$ cat src/rtl/fifo_rd_stream.sv
// Read-side drain stage for the async FIFO: issues read strobes, absorbs the one-cycle
// read latency in a 3-entry skid buffer, and frames a valid/ready stream into packets.
module fifo_rd_stream #(
    parameter int WIDTH     = 8,
    parameter int PKT_LEN   = 4,
    parameter int CNT_WIDTH = 16
) (
    input  logic                 clk_i,
    input  logic                 clr_i,
    input  logic                 fifo_empty_i,
    input  logic [WIDTH-1:0]     fifo_rdata_i,
    input  logic                 fifo_rd_error_i,
    output logic                 fifo_rd_en_o,
    output logic [WIDTH-1:0]     m_data_o,
    output logic                 m_valid_o,
    input  logic                 m_ready_i,
    output logic                 m_last_o,
    output logic [CNT_WIDTH-1:0] word_cnt_o,
    output logic [CNT_WIDTH-1:0] pkt_cnt_o,
    output logic                 rd_error_o
);

    // state | meaning
    // E0    | skid buffer empty
    // E1    | one beat buffered (head valid)
    // E2    | two beats buffered
    // E3    | three beats buffered (full)
    typedef enum logic [1:0] {E0 = 2'd0, E1 = 2'd1, E2 = 2'd2, E3 = 2'd3} occ_t;

    localparam int BW = (PKT_LEN > 1) ? $clog2(PKT_LEN) : 1;
    localparam logic [BW-1:0] LAST_IDX = BW'(PKT_LEN - 1);

    occ_t             occ;
    logic             inflight;
    logic [WIDTH-1:0] skid [3];
    logic [BW-1:0]    beat_idx;
    logic             pop;
    logic             cap;
    logic [1:0]       occ_v;
    logic [1:0]       occ_n;
    logic [1:0]       wr_idx;

    assign m_valid_o = (occ != E0);
    assign m_data_o  = skid[0];
    assign m_last_o  = m_valid_o & (beat_idx == LAST_IDX);
    assign pop       = m_valid_o & m_ready_i;
    assign cap       = inflight;
    assign occ_v     = occ;

    // Buffered plus in-flight beats must stay below three so every issued read has a slot.
    assign fifo_rd_en_o = !clr_i && !fifo_empty_i &&
                          (({1'b0, occ_v} + {2'b00, inflight}) < 3'd3);

    always_comb begin
        occ_n  = occ_v;
        wr_idx = occ_v;
        if (cap && !pop)
            occ_n = occ_v + 2'd1;
        else if (!cap && pop)
            occ_n = occ_v - 2'd1;
        if (pop)
            wr_idx = occ_v - 2'd1;
    end

    always_ff @(posedge clk_i) begin
        if (clr_i) begin
            occ        <= E0;
            inflight   <= 1'b0;
            beat_idx   <= '0;
            word_cnt_o <= '0;
            pkt_cnt_o  <= '0;
            rd_error_o <= 1'b0;
            skid[0]    <= '0;
            skid[1]    <= '0;
            skid[2]    <= '0;
        end else begin
            occ      <= occ_t'(occ_n);
            inflight <= fifo_rd_en_o;
            if (pop) begin
                skid[0]    <= skid[1];
                skid[1]    <= skid[2];
                word_cnt_o <= word_cnt_o + CNT_WIDTH'(1);
                if (m_last_o) begin
                    pkt_cnt_o <= pkt_cnt_o + CNT_WIDTH'(1);
                    beat_idx  <= '0;
                end else begin
                    beat_idx  <= beat_idx + BW'(1);
                end
            end
            // Tail write follows the shift so a simultaneous pop and capture keeps order.
            if (cap) begin
                case (wr_idx)
                    2'd0:    skid[0] <= fifo_rdata_i;
                    2'd1:    skid[1] <= fifo_rdata_i;
                    2'd2:    skid[2] <= fifo_rdata_i;
                    default: ;
                endcase
            end
            if (fifo_rd_error_i || (fifo_rd_en_o && fifo_empty_i))
                rd_error_o <= 1'b1;
        end
    end

    a_no_overflow: assert property (@(posedge clk_i) disable iff (clr_i)
                                    !(cap && !pop && occ == E3));

endmodule

$ cat config.mk
export PLATFORM = asap7
export DESIGN_NAME = fifo_rd_stream
export DESIGN_NICKNAME = d
export VERILOG_FILES = /design/src/rtl/fifo_rd_stream.sv
export SDC_FILE = /design/constraint.sdc
export NUM_CORES = 1
export LEC_CHECK = 0
export ABC_CLOCK_PERIOD_IN_PS = 965
export BUFFER_PORTS_ARGS = -buffer_cell BUFx3_ASAP7_75t_R
export CORE_ASPECT_RATIO = 0.8
export CORE_MARGIN = 1
export CORE_UTILIZATION = 52
export CORNER = WC
export CTS_CLUSTER_DIAMETER = 25
export DETAILED_ROUTE_END_ITERATION = 8
export PLACE_DENSITY = 0.87
export SYNTH_ARGS = -nofsm -noshare
export SYNTH_HDL_FRONTEND = slang
export SYNTH_SLANG_ARGS = --single-unit
export TNS_END_PERCENT = 1
$ cat constraint.sdc
# times in ps, capacitances in fF
create_clock -name clk_i -period 965 [get_ports clk_i]
set_clock_uncertainty 20 [all_clocks]
set_input_delay 0 -clock clk_i [delete_from_list [all_inputs] [get_ports clk_i]]
set_output_delay 0 -clock clk_i [all_outputs]
set_load 0.5 [all_outputs]
==> impl_results.html, run 1 <==
<table>
<tr><th>Metric</th><th>Value</th></tr>
<tr><th colspan="2">Layout</th></tr>
<tr><td>Layout cell share with drive strength beyond 1</td><td>a little over two fifths</td></tr>
<tr><td>Design Area, Final</td><td>roughly 53 sq um</td></tr>
<tr><td>Final antenna diode count</td><td>0</td></tr>
<tr><td>Number of non-filler instances in the completed layout</td><td>around 490</td></tr>
<tr><td>Commonest cells after routing, fill and taps aside</td><td>DFFHQNx1_ASAP7_75t_R (62), BUFx2_ASAP7_75t_R (58), BUFx3_ASAP7_75t_R (56)</td></tr>
<tr><td>Most common library cell in the layout ignoring fill and taps</td><td>DFFHQNx1_ASAP7_75t_R</td></tr>
<tr><td>Number of fill cells in the layout</td><td>~390</td></tr>
<tr><td>Number of nets in the layout</td><td>between 400 and 500</td></tr>
<tr><td>Utilization after layout</td><td>a little under two thirds</td></tr>
<tr><td>Area Overhead vs Synth</td><td>20.9%</td></tr>
<tr><th colspan="2">Pwr</th></tr>
<tr><td>Leak</td><td>762 nW</td></tr>
<tr><td>Overall Power</td><td>0.120 mW</td></tr>
<tr><td>Pwr Density</td><td>2260 mW/mm^2</td></tr>
<tr><td>Worst supply voltage drop on vdd</td><td>roughly 0.00087 V</td></tr>
<tr><th colspan="2">Setup path</th></tr>
<tr><td>Critical Path, Cell by Cell</td><td>AND2x2 -&gt; OR3x1 -&gt; OR5x1 -&gt; XNOR2x2 -&gt; AND2x2</td></tr>
<tr><td>Bufs and invs on worst path</td><td>0</td></tr>
<tr><td>Startpoint types</td><td>flip-flop</td></tr>
<tr><td>Top cell by count, worst path</td><td>AND2x2_ASAP7_75t_R</td></tr>
<tr><td>Endpoint kind of the worst setup timing path</td><td>flip-flop</td></tr>
<tr><td>Worst Setup Path Type</td><td>flip-flop to flip-flop</td></tr>
<tr><td>Count of cell instances traversed by the critical path</td><td>5</td></tr>
<tr><td>Cell family with the largest share of critical-path delay</td><td>simple AND/OR/NAND/NOR gates</td></tr>
<tr><td>Number of cells on the worst reg-to-reg path</td><td>5</td></tr>
<tr><td>Worst-path maximum fanout</td><td>12</td></tr>
<tr><td>Largest stage delay on the critical path</td><td>between 100 and 150 ps</td></tr>
<tr><td>Data required time of the critical path</td><td>1019 ps</td></tr>
<tr><td>Cell with the largest stage delay on the worst path</td><td>DFFHQNx1_ASAP7_75t_R</td></tr>
<tr><td>Critical Path AT</td><td>554 ps</td></tr>
<tr><th colspan="2">Floorplanning</th></tr>
<tr><td>Placeable core region</td><td>roughly 83 sq um</td></tr>
<tr><td>Std-Cell Rows</td><td>30</td></tr>
<tr><td>Starting utilization of the core area</td><td>52.9%</td></tr>
<tr><td>Die Area</td><td>approximately 120 sq um</td></tr>
<tr><td>DIE WIDTH</td><td>~12 microns</td></tr>
<tr><td>I/O pin total</td><td>57</td></tr>
<tr><td>Die Height</td><td>about 10 microns</td></tr>
<tr><th colspan="2">Routing</th></tr>
<tr><td># DRC</td><td>0</td></tr>
<tr><td>First-pass DRT Iterations</td><td>4</td></tr>
<tr><td>M4 wire len</td><td>roughly 83 microns</td></tr>
<tr><td>First-iteration detailed-routing DRC count</td><td>86</td></tr>
<tr><td>M3 wire len</td><td>approximately 390 microns</td></tr>
<tr><td>Total vias in the final route</td><td>about 3,100</td></tr>
<tr><td>Total detailed-routing wirelength</td><td>a little over 800 microns</td></tr>
<tr><td>Routed wire length per instance</td><td>1.70 microns</td></tr>
<tr><td>Post-DRT Antenna Nets</td><td>0</td></tr>
<tr><td>M2 layer wirelength in the final routing</td><td>314 microns</td></tr>
<tr><td>Via count normalized by instance count</td><td>approximately 6.4</td></tr>
<tr><th colspan="2">Global routing</th></tr>
<tr><td>GR Util M3</td><td>16.3%</td></tr>
<tr><td>M4 track utilization from global routing</td><td>around 2.0%</td></tr>
<tr><td>Global routing usage summed across all routing layers</td><td>around 8.4%</td></tr>
<tr><td>GRT Residual Overflow</td><td>0</td></tr>
<tr><td>GR Util M2</td><td>18.8%</td></tr>
<tr><td>Pin count of the biggest net entering global routing</td><td>between 40 and 50</td></tr>
<tr><td>Most Crowded Layer GR</td><td>M2</td></tr>
<tr><td>Global-route wire length before repair</td><td>1.34 mm</td></tr>
<tr><td>Vias in the first global route</td><td>about 2,900</td></tr>
<tr><th colspan="2">STA</th></tr>
<tr><td>Highest Clock Rate</td><td>between 2 and 2.5 GHz</td></tr>
<tr><td>Part of the cycle the worst path needs</td><td>around half</td></tr>
<tr><td>Sum of negative setup slack</td><td>0 ps</td></tr>
<tr><td>Final hold slack</td><td>just under 6 ps</td></tr>
<tr><td>Setup violators final</td><td>0</td></tr>
<tr><td>Setup repair after global routing missed its margin</td><td>no</td></tr>
<tr><td>Relative slew slack</td><td>around 34%</td></tr>
<tr><td>Pins over their slew limit</td><td>0</td></tr>
<tr><td>Actual slew at the worst max-slew pin</td><td>about 210 ps</td></tr>
<tr><td>Crit path time final</td><td>between 400 and 500 ps</td></tr>
<tr><td>Final critical-path setup slack</td><td>between 400 and 500 ps</td></tr>
<tr><td>Final hold violation count</td><td>0</td></tr>
<tr><th colspan="2">Clocking</th></tr>
<tr><td># clock sinks</td><td>just over 60</td></tr>
<tr><td>Clock tree root driver cell</td><td>BUFx2_ASAP7_75t_R</td></tr>
<tr><td>Htree depth</td><td>3</td></tr>
<tr><td>CTS Buffer Depth</td><td>2</td></tr>
<tr><td>Clock tree from TritonCTS</td><td>done</td></tr>
<tr><td>Number of buffers inserted by hold repair at cts</td><td>48</td></tr>
<tr><td>Clock latency on the worst-skew pair</td><td>between 90 and 100 ps</td></tr>
<tr><td>Num CTS Buffers</td><td>9</td></tr>
<tr><td>Number of gates given a new drive strength after cts</td><td>0</td></tr>
<tr><td>Number of post-CTS setup repair buffers</td><td>0</td></tr>
<tr><td>Clock slew at the register clock pins of the worst setup and hold paths</td><td>48 ps</td></tr>
<tr><th colspan="2">Logic synthesis</th></tr>
<tr><td>Library cell with the largest summed area after synthesis</td><td>DFFHQNx1_ASAP7_75t_R</td></tr>
<tr><td>Sequential area share after synthesis</td><td>41.3%</td></tr>
<tr><td>Mapped Cells</td><td>about 340</td></tr>
<tr><td>Unique masters post-synth</td><td>33</td></tr>
<tr><td>Mean Syn Cell Area</td><td>approximately 0.13 sq um</td></tr>
<tr><td>Post-synth top flop</td><td>DFFHQNx1_ASAP7_75t_R</td></tr>
<tr><td>Ys Warns</td><td>1</td></tr>
<tr><td>Seq cells post-synth</td><td>62</td></tr>
<tr><td>Share of the synthesized area in the top cell type</td><td>about two fifths</td></tr>
<tr><td>Async S/R FF share, synth</td><td>0%</td></tr>
<tr><td>Total standard cell area after synthesis</td><td>between 40 and 50 sq um</td></tr>
<tr><td>Synthesized net count</td><td>approximately 350</td></tr>
<tr><td>Largest cells by area after synthesis</td><td>DFFHQNx1_ASAP7_75t_R (41%), XNOR2x2_ASAP7_75t_R (5.5%), INVx1_ASAP7_75t_R (5.4%), NAND2x1_ASAP7_75t_R (4.8%), AND3x1_ASAP7_75t_R (4.2%)</td></tr>
<tr><th colspan="2">Placed design</th></tr>
<tr><td>Detailed placement HPWL</td><td>556 microns</td></tr>
<tr><td>Placement Cell Area</td><td>47.7 sq um</td></tr>
<tr><td>Final RePlAce weighted congestion</td><td>between 0.5 and 0.6</td></tr>
<tr><td>Cell count after placement</td><td>roughly 430</td></tr>
<tr><td>Pre-CTS setup slack</td><td>~470 ps</td></tr>
<tr><td>Count of buffers inserted at the top-level ports</td><td>56</td></tr>
<tr><th colspan="2">Hold path</th></tr>
<tr><td>Path type of the worst min-delay path</td><td>input pin to flip-flop</td></tr>
<tr><td>Worst hold path stage count</td><td>6</td></tr>
<tr><th colspan="2">Outcome</th></tr>
<tr><td>Status</td><td>complete, no violations</td></tr>
<tr><th colspan="2">Run</th></tr>
<tr><td>Max Cap Viol</td><td>0</td></tr>
</table>
[layout make-up]
cell class / instances / area (sq um) / area share, %
clock buffers: 15 / 1.57 / 2.98
clock inverters: 1 / 0.0729 / 0.138
inverters: 55 / 2.43 / 4.60
multi-input cells: 192 / 20.6 / 38.9
flip-flops and latches: 62 / 18.1 / 34.2
well taps: 60 / 1.75 / 3.31
repair buffers: 104 / 8.40 / 15.9
[state kept, by name, indices dropped and copies added (netlist names)]
name,flops
cap,1
beat_idx,2
skid,24
occ,2
pkt_cnt_o,16
rd_error_o,1
word_cnt_o,16
[layer usage]
metal / up-vias / share of wire, %
M3: 199 / 47
M2: 1605 / 38
M1: 1274 / -
M7: - / 0
M4: 43 / 10
M6: 0 / 0
M5: 0 / 4.9
[cells in the mapped netlist (6+ instances only)]
| library cell | count |
|---|---|
| OAI22x1_ASAP7_75t_R | 8 |
| OAI21x1_ASAP7_75t_R | 12 |
| AO22x1_ASAP7_75t_R | 8 |
| OR2x2_ASAP7_75t_R | 10 |
| OR3x1_ASAP7_75t_R | 17 |
| AND2x2_ASAP7_75t_R | 16 |
| BUFx2_ASAP7_75t_R | 24 |
| DFFHQNx1_ASAP7_75t_R | 62 |
| AND3x1_ASAP7_75t_R | 21 |
| OR4x1_ASAP7_75t_R | 6 |
| AO21x1_ASAP7_75t_R | 7 |
| NOR2x1_ASAP7_75t_R | 7 |
| AO32x1_ASAP7_75t_R | 9 |
| XNOR2x2_ASAP7_75t_R | 15 |
| NAND2x1_ASAP7_75t_R | 24 |
| OA21x2_ASAP7_75t_R | 9 |
| INVx1_ASAP7_75t_R | 54 |
[where the power goes]
group / internal (mW) / switching (mW) / total [mW]
Combinational: 0.00707 / 0.00672 / 0.0144
Clock: 0.0215 / 0.0212 / 0.0427
Sequential: 0.0610 / 0.00147 / 0.0626
Total: 0.0896 / 0.0293 / 0.120
[cells by family after synthesis]
kind of cell,synth area share [%]
AOI/OAI and AO/OA,16.3
buffers and inverters,11.6
and+or+nand+nor,24.5
xor gates and xnor gates,6.27
DFF,41.3
[path summary, 6_finish.rpt]
path / from / to / slack (ps)
min reg2reg: skid[0][15] / skid[0][15] / 62
max: occ[0] / word_cnt_o[12] / 465
min: m_ready_i / skid[0][15] / 6
max reg2reg: occ[0] / word_cnt_o[12] / 465
[worst register-to-register path, stage by stage (launching register included)]
cell and delay, ps:
DFFHQNx1_ASAP7_75t_R 137, AND2x2_ASAP7_75t_R 64, OR3x1_ASAP7_75t_R 93, OR5x1_ASAP7_75t_R 93, XNOR2x2_ASAP7_75t_R 48, AND2x2_ASAP7_75t_R 27
Power figures use the tool's default switching activity.
==> inputs of run 2 (changes only) <==
--- a/config.mk
+++ b/config.mk
@@ -5,15 +5,15 @@
 export SDC_FILE = /design/constraint.sdc
 export NUM_CORES = 1
 export LEC_CHECK = 0
-export ABC_CLOCK_PERIOD_IN_PS = 965
+export ABC_CLOCK_PERIOD_IN_PS = 449
 export BUFFER_PORTS_ARGS = -buffer_cell BUFx3_ASAP7_75t_R
 export CORE_ASPECT_RATIO = 0.8
 export CORE_MARGIN = 1
-export CORE_UTILIZATION = 52
+export CORE_UTILIZATION = 51
 export CORNER = WC
 export CTS_CLUSTER_DIAMETER = 25
 export DETAILED_ROUTE_END_ITERATION = 8
-export PLACE_DENSITY = 0.87
+export PLACE_DENSITY = 0.88
 export SYNTH_ARGS = -nofsm -noshare
 export SYNTH_HDL_FRONTEND = slang
 export SYNTH_SLANG_ARGS = --single-unit
==> constraint.sdc (replaced) <==
# times in ps, capacitances in fF
create_clock -name clk_i -period 449 [get_ports clk_i]
set_clock_uncertainty 20 [all_clocks]
set_input_delay 0 -clock clk_i [delete_from_list [all_inputs] [get_ports clk_i]]
set_output_delay 0 -clock clk_i [all_outputs]
set_load 0.5 [all_outputs]
==> run 2 against run 1 <==
Effect of this change:
- clock power rose by 130%
- sequential share of layout area down 1.0 points
- clock-buffer cell count stayed put
- final cell count up 4.1%
- sequential power grew 110%
- non-clock buffer count up 20
- power increased by 120%
- fmax is 13% higher
- flip-flop and latch count unchanged
- combinational power grew 140%
- highest routed layer unchanged
==> impl_results.html, run 2 (same netlist as run 1, synthesis figures left out) <==
<table>
<tr><th>Metric</th><th>Value</th></tr>
<tr><th colspan="2">Global routing</th></tr>
<tr><td>Pin count of the biggest net entering global routing</td><td>28</td></tr>
<tr><td>Vias in the first global route</td><td>about 3,100</td></tr>
<tr><td>Global routing usage summed across all routing layers</td><td>under 10%</td></tr>
<tr><td>Global-route wire length before repair</td><td>roughly 1.4 mm</td></tr>
<tr><td>GRT Residual Overflow</td><td>0</td></tr>
<tr><th colspan="2">Setup path</th></tr>
<tr><td>Startpoint types</td><td>flip-flop</td></tr>
<tr><td>Worst-path maximum fanout</td><td>8</td></tr>
<tr><td>Endpoint kind of the worst setup timing path</td><td>flip-flop</td></tr>
<tr><td>Worst Setup Path Type</td><td>flip-flop to flip-flop</td></tr>
<tr><td>Critical Path AT</td><td>512 ps</td></tr>
<tr><td>Data required time of the critical path</td><td>around 520 ps</td></tr>
<tr><th colspan="2">Layout</th></tr>
<tr><td>Design Area, Final</td><td>54.5 sq um</td></tr>
<tr><td>Biggest regs</td><td>skid x24, pkt_cnt_o x16, word_cnt_o x16</td></tr>
<tr><td>Area Overhead vs Synth</td><td>24.7%</td></tr>
<tr><td>Register with the highest flop count</td><td>skid</td></tr>
<tr><td>Final antenna diode count</td><td>0</td></tr>
<tr><td>Number of nets in the layout</td><td>457</td></tr>
<tr><td>Most common library cell in the layout ignoring fill and taps</td><td>BUFx2_ASAP7_75t_R</td></tr>
<tr><td>Commonest cells after routing, fill and taps aside</td><td>BUFx2_ASAP7_75t_R (76), DFFHQNx1_ASAP7_75t_R (62), BUFx3_ASAP7_75t_R (59)</td></tr>
<tr><td>Largest register FFs</td><td>24</td></tr>
<tr><td>Layout cell share with drive strength beyond 1</td><td>between 40% and 50%</td></tr>
<tr><th colspan="2">Placed design</th></tr>
<tr><td>Detailed placement HPWL</td><td>approximately 570 microns</td></tr>
<tr><td>Pre-CTS setup slack</td><td>about 4.4 ps</td></tr>
<tr><td>Final RePlAce weighted congestion</td><td>about 0.53</td></tr>
<tr><td>Placement Cell Area</td><td>between 40 and 50 sq um</td></tr>
<tr><td>Count of buffers inserted at the top-level ports</td><td>56</td></tr>
<tr><th colspan="2">Clocking</th></tr>
<tr><td>Clock tree root driver cell</td><td>BUFx2_ASAP7_75t_R</td></tr>
<tr><td># clock sinks</td><td>slightly above 60</td></tr>
<tr><td>Num CTS Buffers</td><td>9</td></tr>
<tr><td>Clock slew at the register clock pins of the worst setup and hold paths</td><td>approximately 46 ps</td></tr>
<tr><td>Htree depth</td><td>3</td></tr>
<tr><td>Number of post-CTS setup repair buffers</td><td>0</td></tr>
<tr><td>Clock tree from TritonCTS</td><td>done</td></tr>
<tr><td>CTS Buffer Depth</td><td>2</td></tr>
<tr><td>Clock latency on the worst-skew pair</td><td>between 90 and 100 ps</td></tr>
<tr><th colspan="2">Routing</th></tr>
<tr><td>Post-DRT Antenna Nets</td><td>0</td></tr>
<tr><td>First-pass DRT Iterations</td><td>3</td></tr>
<tr><td>First-iteration detailed-routing DRC count</td><td>88</td></tr>
<tr><td>Total detailed-routing wirelength</td><td>~870 microns</td></tr>
<tr><td>M2 layer wirelength in the final routing</td><td>around 320 microns</td></tr>
<tr><td>Total vias in the final route</td><td>~3,300</td></tr>
<tr><td># DRC</td><td>0</td></tr>
<tr><td>M4 wire len</td><td>90 microns</td></tr>
<tr><td>Routed wire length per instance</td><td>around 1.7 microns</td></tr>
<tr><td>Via count normalized by instance count</td><td>between 6 and 7</td></tr>
<tr><td>M3 wire len</td><td>408 microns</td></tr>
<tr><th colspan="2">Pwr</th></tr>
<tr><td>Worst supply voltage drop on vdd</td><td>approximately 0.0023 V</td></tr>
<tr><td>Leak</td><td>796 nW</td></tr>
<tr><td>Pwr Density</td><td>4820 mW/mm^2</td></tr>
<tr><th colspan="2">Floorplanning</th></tr>
<tr><td>Starting utilization of the core area</td><td>52.3%</td></tr>
<tr><td>Std-Cell Rows</td><td>30</td></tr>
<tr><td>I/O pin total</td><td>57</td></tr>
<tr><td>Die Area</td><td>around 130 sq um</td></tr>
<tr><td>Die Height</td><td>~10 microns</td></tr>
<tr><td>Placeable core region</td><td>around 84 sq um</td></tr>
<tr><td>DIE WIDTH</td><td>about 12 microns</td></tr>
<tr><th colspan="2">STA</th></tr>
<tr><td>Final critical-path setup slack</td><td>about 7.4 ps</td></tr>
<tr><td>Relative slew slack</td><td>approximately half</td></tr>
<tr><td>Highest Clock Rate</td><td>about 2.3 GHz</td></tr>
<tr><td>Setup repair after global routing missed its margin</td><td>no</td></tr>
<tr><td>Sum of negative setup slack</td><td>0 ps</td></tr>
<tr><td>Pins over their slew limit</td><td>0</td></tr>
<tr><td>Setup violators final</td><td>0</td></tr>
<tr><td>Actual slew at the worst max-slew pin</td><td>157 ps</td></tr>
<tr><td>Final hold violation count</td><td>0</td></tr>
<tr><td>Part of the cycle the worst path needs</td><td>98.3%</td></tr>
<tr><td>Crit path time final</td><td>about 440 ps</td></tr>
<tr><th colspan="2">Hold path</th></tr>
<tr><td>Path type of the worst min-delay path</td><td>input pin to flip-flop</td></tr>
<tr><th colspan="2">Outcome</th></tr>
<tr><td>Status</td><td>complete, no violations</td></tr>
<tr><th colspan="2">Run</th></tr>
<tr><td>Max Cap Viol</td><td>0</td></tr>
</table>
[run 2: path summary, 6_finish.rpt]
check / start / end / slack (ps) / depth (start not counted)
min reg2reg: skid[0][13] / skid[0][13] / 62 / 1
max: occ[0] / pkt_cnt_o[14] / 7 / 5
max reg2reg: occ[0] / pkt_cnt_o[14] / 7 / 5
min: fifo_empty_i / cap / 8 / 7
[run 2: power breakdown]
part | internal [mW] | total (mW) | switching [mW] | leakage, nW
registers | 0.131 | 0.132 | 0.00122 | 157
clock network | 0.0507 | 0.0965 | 0.0457 | 29.3
logic | 0.0164 | 0.0339 | 0.0169 | 610
total | 0.198 | 0.263 | 0.0638 | 796
[run 2: critical path: stages, from the launching register on]
cell and delay, ps:
DFFHQNx1_ASAP7_75t_R 97, AO211x2_ASAP7_75t_R 44, OR5x2_ASAP7_75t_R 110, OR3x2_ASAP7_75t_R 77
OR4x1_ASAP7_75t_R 61, AND3x2_ASAP7_75t_R 28
[run 2: per-stage QoR]
step / util, % / power (mW) / std cells / hold slack (ps)
finish: 65.3 / 0.263 / 509 / 7.86
CTS: 65.2 / 0.262 / 509 / 2.48
detailed placement: 58.9 / 0.167 / 445 / 14.5
global route: 65.3 / 0.269 / 509 / 2.61
floorplan: - / 0.161 / 339 / -8.55
global placement: 58.9 / 0.166 / 445 / 14.4
[run 2: routing by layer]
layer  track usage [%]  vias up  share of wire (%)
M1                   -     1314                  -
M2                19.1     1690                 37
M3                16.6      220                 47
M4                2.79       49                 10
M5                4.37        0                5.6
M6                   0        0                  0
M7                   0        -                  0
[run 2: area by class of cell]
| cell class | count | area (sq um) |
|---|---|---|
| clock inverter | 1 | 0.0729 |
| clock buffer | 15 | 1.68 |
| sequential | 62 | 18.1 |
| tap | 60 | 1.75 |
| multi-input combinational | 192 | 20.6 |
| timing repair buffer | 124 | 9.90 |
| fill | 364 | 29.0 |
| inverter | 55 | 2.43 |
[run 2: repair_timing]
item | 4_1_cts | 5_1_grt
hold buffers | 48 | 0
setup endpoints to repair | 0 | 6
hold endpoints to repair | 49 | 0
resized for setup | 0 | 2
==> inputs of run 3 (changes only) <==
--- a/config.mk
+++ b/config.mk
@@ -7,7 +7,7 @@
 export LEC_CHECK = 0
 export ABC_CLOCK_PERIOD_IN_PS = 449
 export BUFFER_PORTS_ARGS = -buffer_cell BUFx3_ASAP7_75t_R
-export CORE_ASPECT_RATIO = 0.8
+export CORE_ASPECT_RATIO = 1.4
 export CORE_MARGIN = 1
 export CORE_UTILIZATION = 51
 export CORNER = WC
==> run 3 against run 2 <==
Effect of this change:
- clock-buffer cell count shrank 2
- highest routed layer unchanged
- core utilization shrank 0.25 points
- via count shrank 4.7%
- non-clock buffer count shrank 6
- sequential power is essentially flat
- setup slack gained 0.63 ps
- flip-flop and latch count is the same
- global-route usage shrank 0.74 points
- die area grew 0.22%
- combinational power shrank 4%
- largest cell class unchanged
- critical path depth is the same
- final cell count grew 2.6%
==> impl_results.html, run 3 (same netlist as run 1, synthesis figures left out) <==
<table>
<tr><th>Metric</th><th>Value</th></tr>
<tr><th colspan="2">Routing</th></tr>
<tr><td>Total vias in the final route</td><td>a little over 3,000</td></tr>
<tr><td>Post-DRT Antenna Nets</td><td>0</td></tr>
<tr><td>First-pass DRT Iterations</td><td>2</td></tr>
<tr><td>Routed wire length per instance</td><td>roughly 1.5 microns</td></tr>
<tr><td>Via count normalized by instance count</td><td>5.97</td></tr>
<tr><td>Total detailed-routing wirelength</td><td>just under 800 microns</td></tr>
<tr><td>First-iteration detailed-routing DRC count</td><td>between 60 and 70</td></tr>
<tr><td># DRC</td><td>0</td></tr>
<tr><th colspan="2">Hold path</th></tr>
<tr><td>Path type of the worst min-delay path</td><td>input pin to flip-flop</td></tr>
<tr><th colspan="2">Layout</th></tr>
<tr><td>Largest register FFs</td><td>24</td></tr>
<tr><td>Commonest cells after routing, fill and taps aside</td><td>DFFHQNx1_ASAP7_75t_R (62), BUFx2_ASAP7_75t_R (60), BUFx3_ASAP7_75t_R (58)</td></tr>
<tr><td>Final antenna diode count</td><td>0</td></tr>
<tr><td>Most common library cell in the layout ignoring fill and taps</td><td>DFFHQNx1_ASAP7_75t_R</td></tr>
<tr><td>Biggest regs</td><td>skid x24, pkt_cnt_o x16, word_cnt_o x16</td></tr>
<tr><td>Area Overhead vs Synth</td><td>24.8%</td></tr>
<tr><td>Number of fill cells in the layout</td><td>between 400 and 500</td></tr>
<tr><td>Number of nets in the layout</td><td>approximately 450</td></tr>
<tr><td>Number of non-filler instances in the completed layout</td><td>~520</td></tr>
<tr><td>Register with the highest flop count</td><td>skid</td></tr>
<tr><td>Layout cell share with drive strength beyond 1</td><td>between 40% and 50%</td></tr>
<tr><th colspan="2">Setup path</th></tr>
<tr><td>Worst-path maximum fanout</td><td>8</td></tr>
<tr><td>Worst Setup Path Type</td><td>flip-flop to flip-flop</td></tr>
<tr><td>Critical Path, Cell by Cell</td><td>AO211x2 -&gt; OR5x2 -&gt; OR3x2 -&gt; OR4x1 -&gt; AND3x2</td></tr>
<tr><td>Cell family with the largest share of critical-path delay</td><td>simple AND/OR/NAND/NOR gates</td></tr>
<tr><td>Critical Path AT</td><td>approximately 500 ps</td></tr>
<tr><td>Startpoint types</td><td>flip-flop</td></tr>
<tr><td>Register-to-Register Setup Slack</td><td>8 ps</td></tr>
<tr><td>Data required time of the critical path</td><td>around 510 ps</td></tr>
<tr><td>Endpoint kind of the worst setup timing path</td><td>flip-flop</td></tr>
<tr><td>Bufs and invs on worst path</td><td>0</td></tr>
<tr><td>Cell with the largest stage delay on the worst path</td><td>OR5x2_ASAP7_75t_R</td></tr>
<tr><td>Largest stage delay on the critical path</td><td>between 100 and 150 ps</td></tr>
<tr><th colspan="2">Pwr</th></tr>
<tr><td>Leak</td><td>790 nW</td></tr>
<tr><td>Switching fraction of total power</td><td>a little under a quarter</td></tr>
<tr><td>Gate power share</td><td>12.5%</td></tr>
<tr><td>Worst supply voltage drop on vdd</td><td>around 0.0016 V</td></tr>
<tr><td>Share of power burned in registers</td><td>approximately 51%</td></tr>
<tr><td>Part of the power in the clock network</td><td>a little over a third</td></tr>
<tr><td>Internal power</td><td>about 0.2 mW</td></tr>
<tr><td>Switching power summed over all nets</td><td>~0.062 mW</td></tr>
<tr><td>Pwr Density</td><td>between 4000 and 5000 mW/mm^2</td></tr>
<tr><th colspan="2">Global routing</th></tr>
<tr><td>Global-route wire length before repair</td><td>approximately 1.3 mm</td></tr>
<tr><td>GRT Residual Overflow</td><td>0</td></tr>
<tr><td>Vias in the first global route</td><td>3,092</td></tr>
<tr><td>Pin count of the biggest net entering global routing</td><td>38</td></tr>
<tr><td>Global routing usage summed across all routing layers</td><td>~8%</td></tr>
<tr><th colspan="2">Clocking</th></tr>
<tr><td>Num CTS Buffers</td><td>9</td></tr>
<tr><td>Number of post-CTS setup repair buffers</td><td>0</td></tr>
<tr><td>Clock slew at the register clock pins of the worst setup and hold paths</td><td>approximately 32 ps</td></tr>
<tr><td># clock sinks</td><td>62</td></tr>
<tr><td>Htree depth</td><td>3</td></tr>
<tr><td>Clock latency on the worst-skew pair</td><td>between 80 and 90 ps</td></tr>
<tr><td>Clock tree from TritonCTS</td><td>done</td></tr>
<tr><td>CTS Buffer Depth</td><td>2</td></tr>
<tr><td>Clock tree root driver cell</td><td>BUFx4_ASAP7_75t_R</td></tr>
<tr><th colspan="2">Floorplanning</th></tr>
<tr><td>Starting utilization of the core area</td><td>52.1%</td></tr>
<tr><td>DIE WIDTH</td><td>approximately 9.8 microns</td></tr>
<tr><td>Placeable core region</td><td>~84 sq um</td></tr>
<tr><td>Die Height</td><td>roughly 13 microns</td></tr>
<tr><td>Die Area</td><td>127 sq um</td></tr>
<tr><td>Std-Cell Rows</td><td>40</td></tr>
<tr><td>I/O pin total</td><td>57</td></tr>
<tr><th colspan="2">STA</th></tr>
<tr><td>Sum of negative setup slack</td><td>0 ps</td></tr>
<tr><td>Setup repair after global routing missed its margin</td><td>no</td></tr>
<tr><td>Part of the cycle the worst path needs</td><td>98.2%</td></tr>
<tr><td>Crit path time final</td><td>roughly 440 ps</td></tr>
<tr><td>Setup violators final</td><td>0</td></tr>
<tr><td>Actual slew at the worst max-slew pin</td><td>198 ps</td></tr>
<tr><td>Final hold violation count</td><td>0</td></tr>
<tr><td>Pins over their slew limit</td><td>0</td></tr>
<tr><td>Highest Clock Rate</td><td>approximately 2.3 GHz</td></tr>
<tr><td>Relative slew slack</td><td>about two fifths</td></tr>
<tr><th colspan="2">Placed design</th></tr>
<tr><td>Count of buffers inserted at the top-level ports</td><td>56</td></tr>
<tr><td>Detailed placement HPWL</td><td>575 microns</td></tr>
<tr><td>Cell count after placement</td><td>467</td></tr>
<tr><td>Final RePlAce weighted congestion</td><td>0.567</td></tr>
<tr><th colspan="2">Run</th></tr>
<tr><td>Max Cap Viol</td><td>0</td></tr>
<tr><th colspan="2">Outcome</th></tr>
<tr><td>Status</td><td>complete, no violations</td></tr>
</table>
[run 3: cell types whose count changed in the layout (fill, tap and decap cells not counted), sizes merged]
cell  delta
BUF      -8
INV      +1
[run 3: repair_timing]
item,4_1_cts,5_1_grt
hold buffers,39,1
hold endpoints to repair,29,2
gates resized for setup,0,1
endpoints found under the setup margin,0,1
[run 3: path summary, 6_finish.rpt]
check	from	endpoint	cells after the start
hold / removal	fifo_rdata_i[5]	skid[0][13]	6
setup / recovery	occ[0]	pkt_cnt_o[14]	5
setup reg to reg	occ[0]	pkt_cnt_o[14]	5
hold reg to reg	skid[0][12]	skid[0][12]	1
[run 3: per-layer routing]
layer  global-route usage [%]  wire, microns  vias up
M2                       14.9            274     1636
M1                          -              -     1301
M3                       18.0            429      147
M6                          0              0        0
M4                       2.87             60       34
M7                          0              0        -
M5                       3.02             28        0
[run 3: through the flow]
stage | cell area, sq um | total power [mW] | hold WS, ps | util, % | setup slack [ps]
detailed placement | 50.0 | 0.167 | 14.7 | 59.5 | 10.9
floorplan | 43.7 | 0.161 | -8.55 | - | 6.29
CTS | 54.5 | 0.261 | 1.14 | 64.9 | 3.55
global placement | 50.0 | 0.166 | 14.0 | 59.5 | 19.1
global route | 54.6 | 0.268 | 1.06 | 65.0 | 0.814
finish | 54.6 | 0.261 | 4.27 | 65.0 | 8.05
[run 3: power groups by stage]
| stage | Combinational, mW | Clock [mW] | Sequential, mW |
|---|---|---|---|
| 6_report | 0.0327 | 0.0950 | 0.133 |
| 5_1_grt | 0.0343 | 0.100 | 0.133 |
| 4_1_cts | 0.0327 | 0.0955 | 0.133 |
| 3_5_place_dp | 0.0288 | 0 | 0.138 |
| 3_3_place_gp | 0.0284 | 0 | 0.138 |
| 2_1_floorplan | 0.0231 | 0 | 0.138 |
[run 3: cell type report]
cell class	count	area, sq um	share of cell area (%)
timing repair buffer	118	9.45	17.3
sequential	62	18.1	33.1
inverter	55	2.43	4.46
multi-input combinational	192	20.6	37.7
clock buffer	13	1.56	2.86
clock inverter	2	0.146	0.267
tap	80	2.33	4.27
[run 3: tightest hold or removal path, cell delays in order]
cell and delay, ps:
BUFx2_ASAP7_75t_R 23, BUFx3_ASAP7_75t_R 24, BUFx2_ASAP7_75t_R 30, NAND2x1_ASAP7_75t_R 18, OA21x2_ASAP7_75t_R 28, OAI22x1_ASAP7_75t_R 12
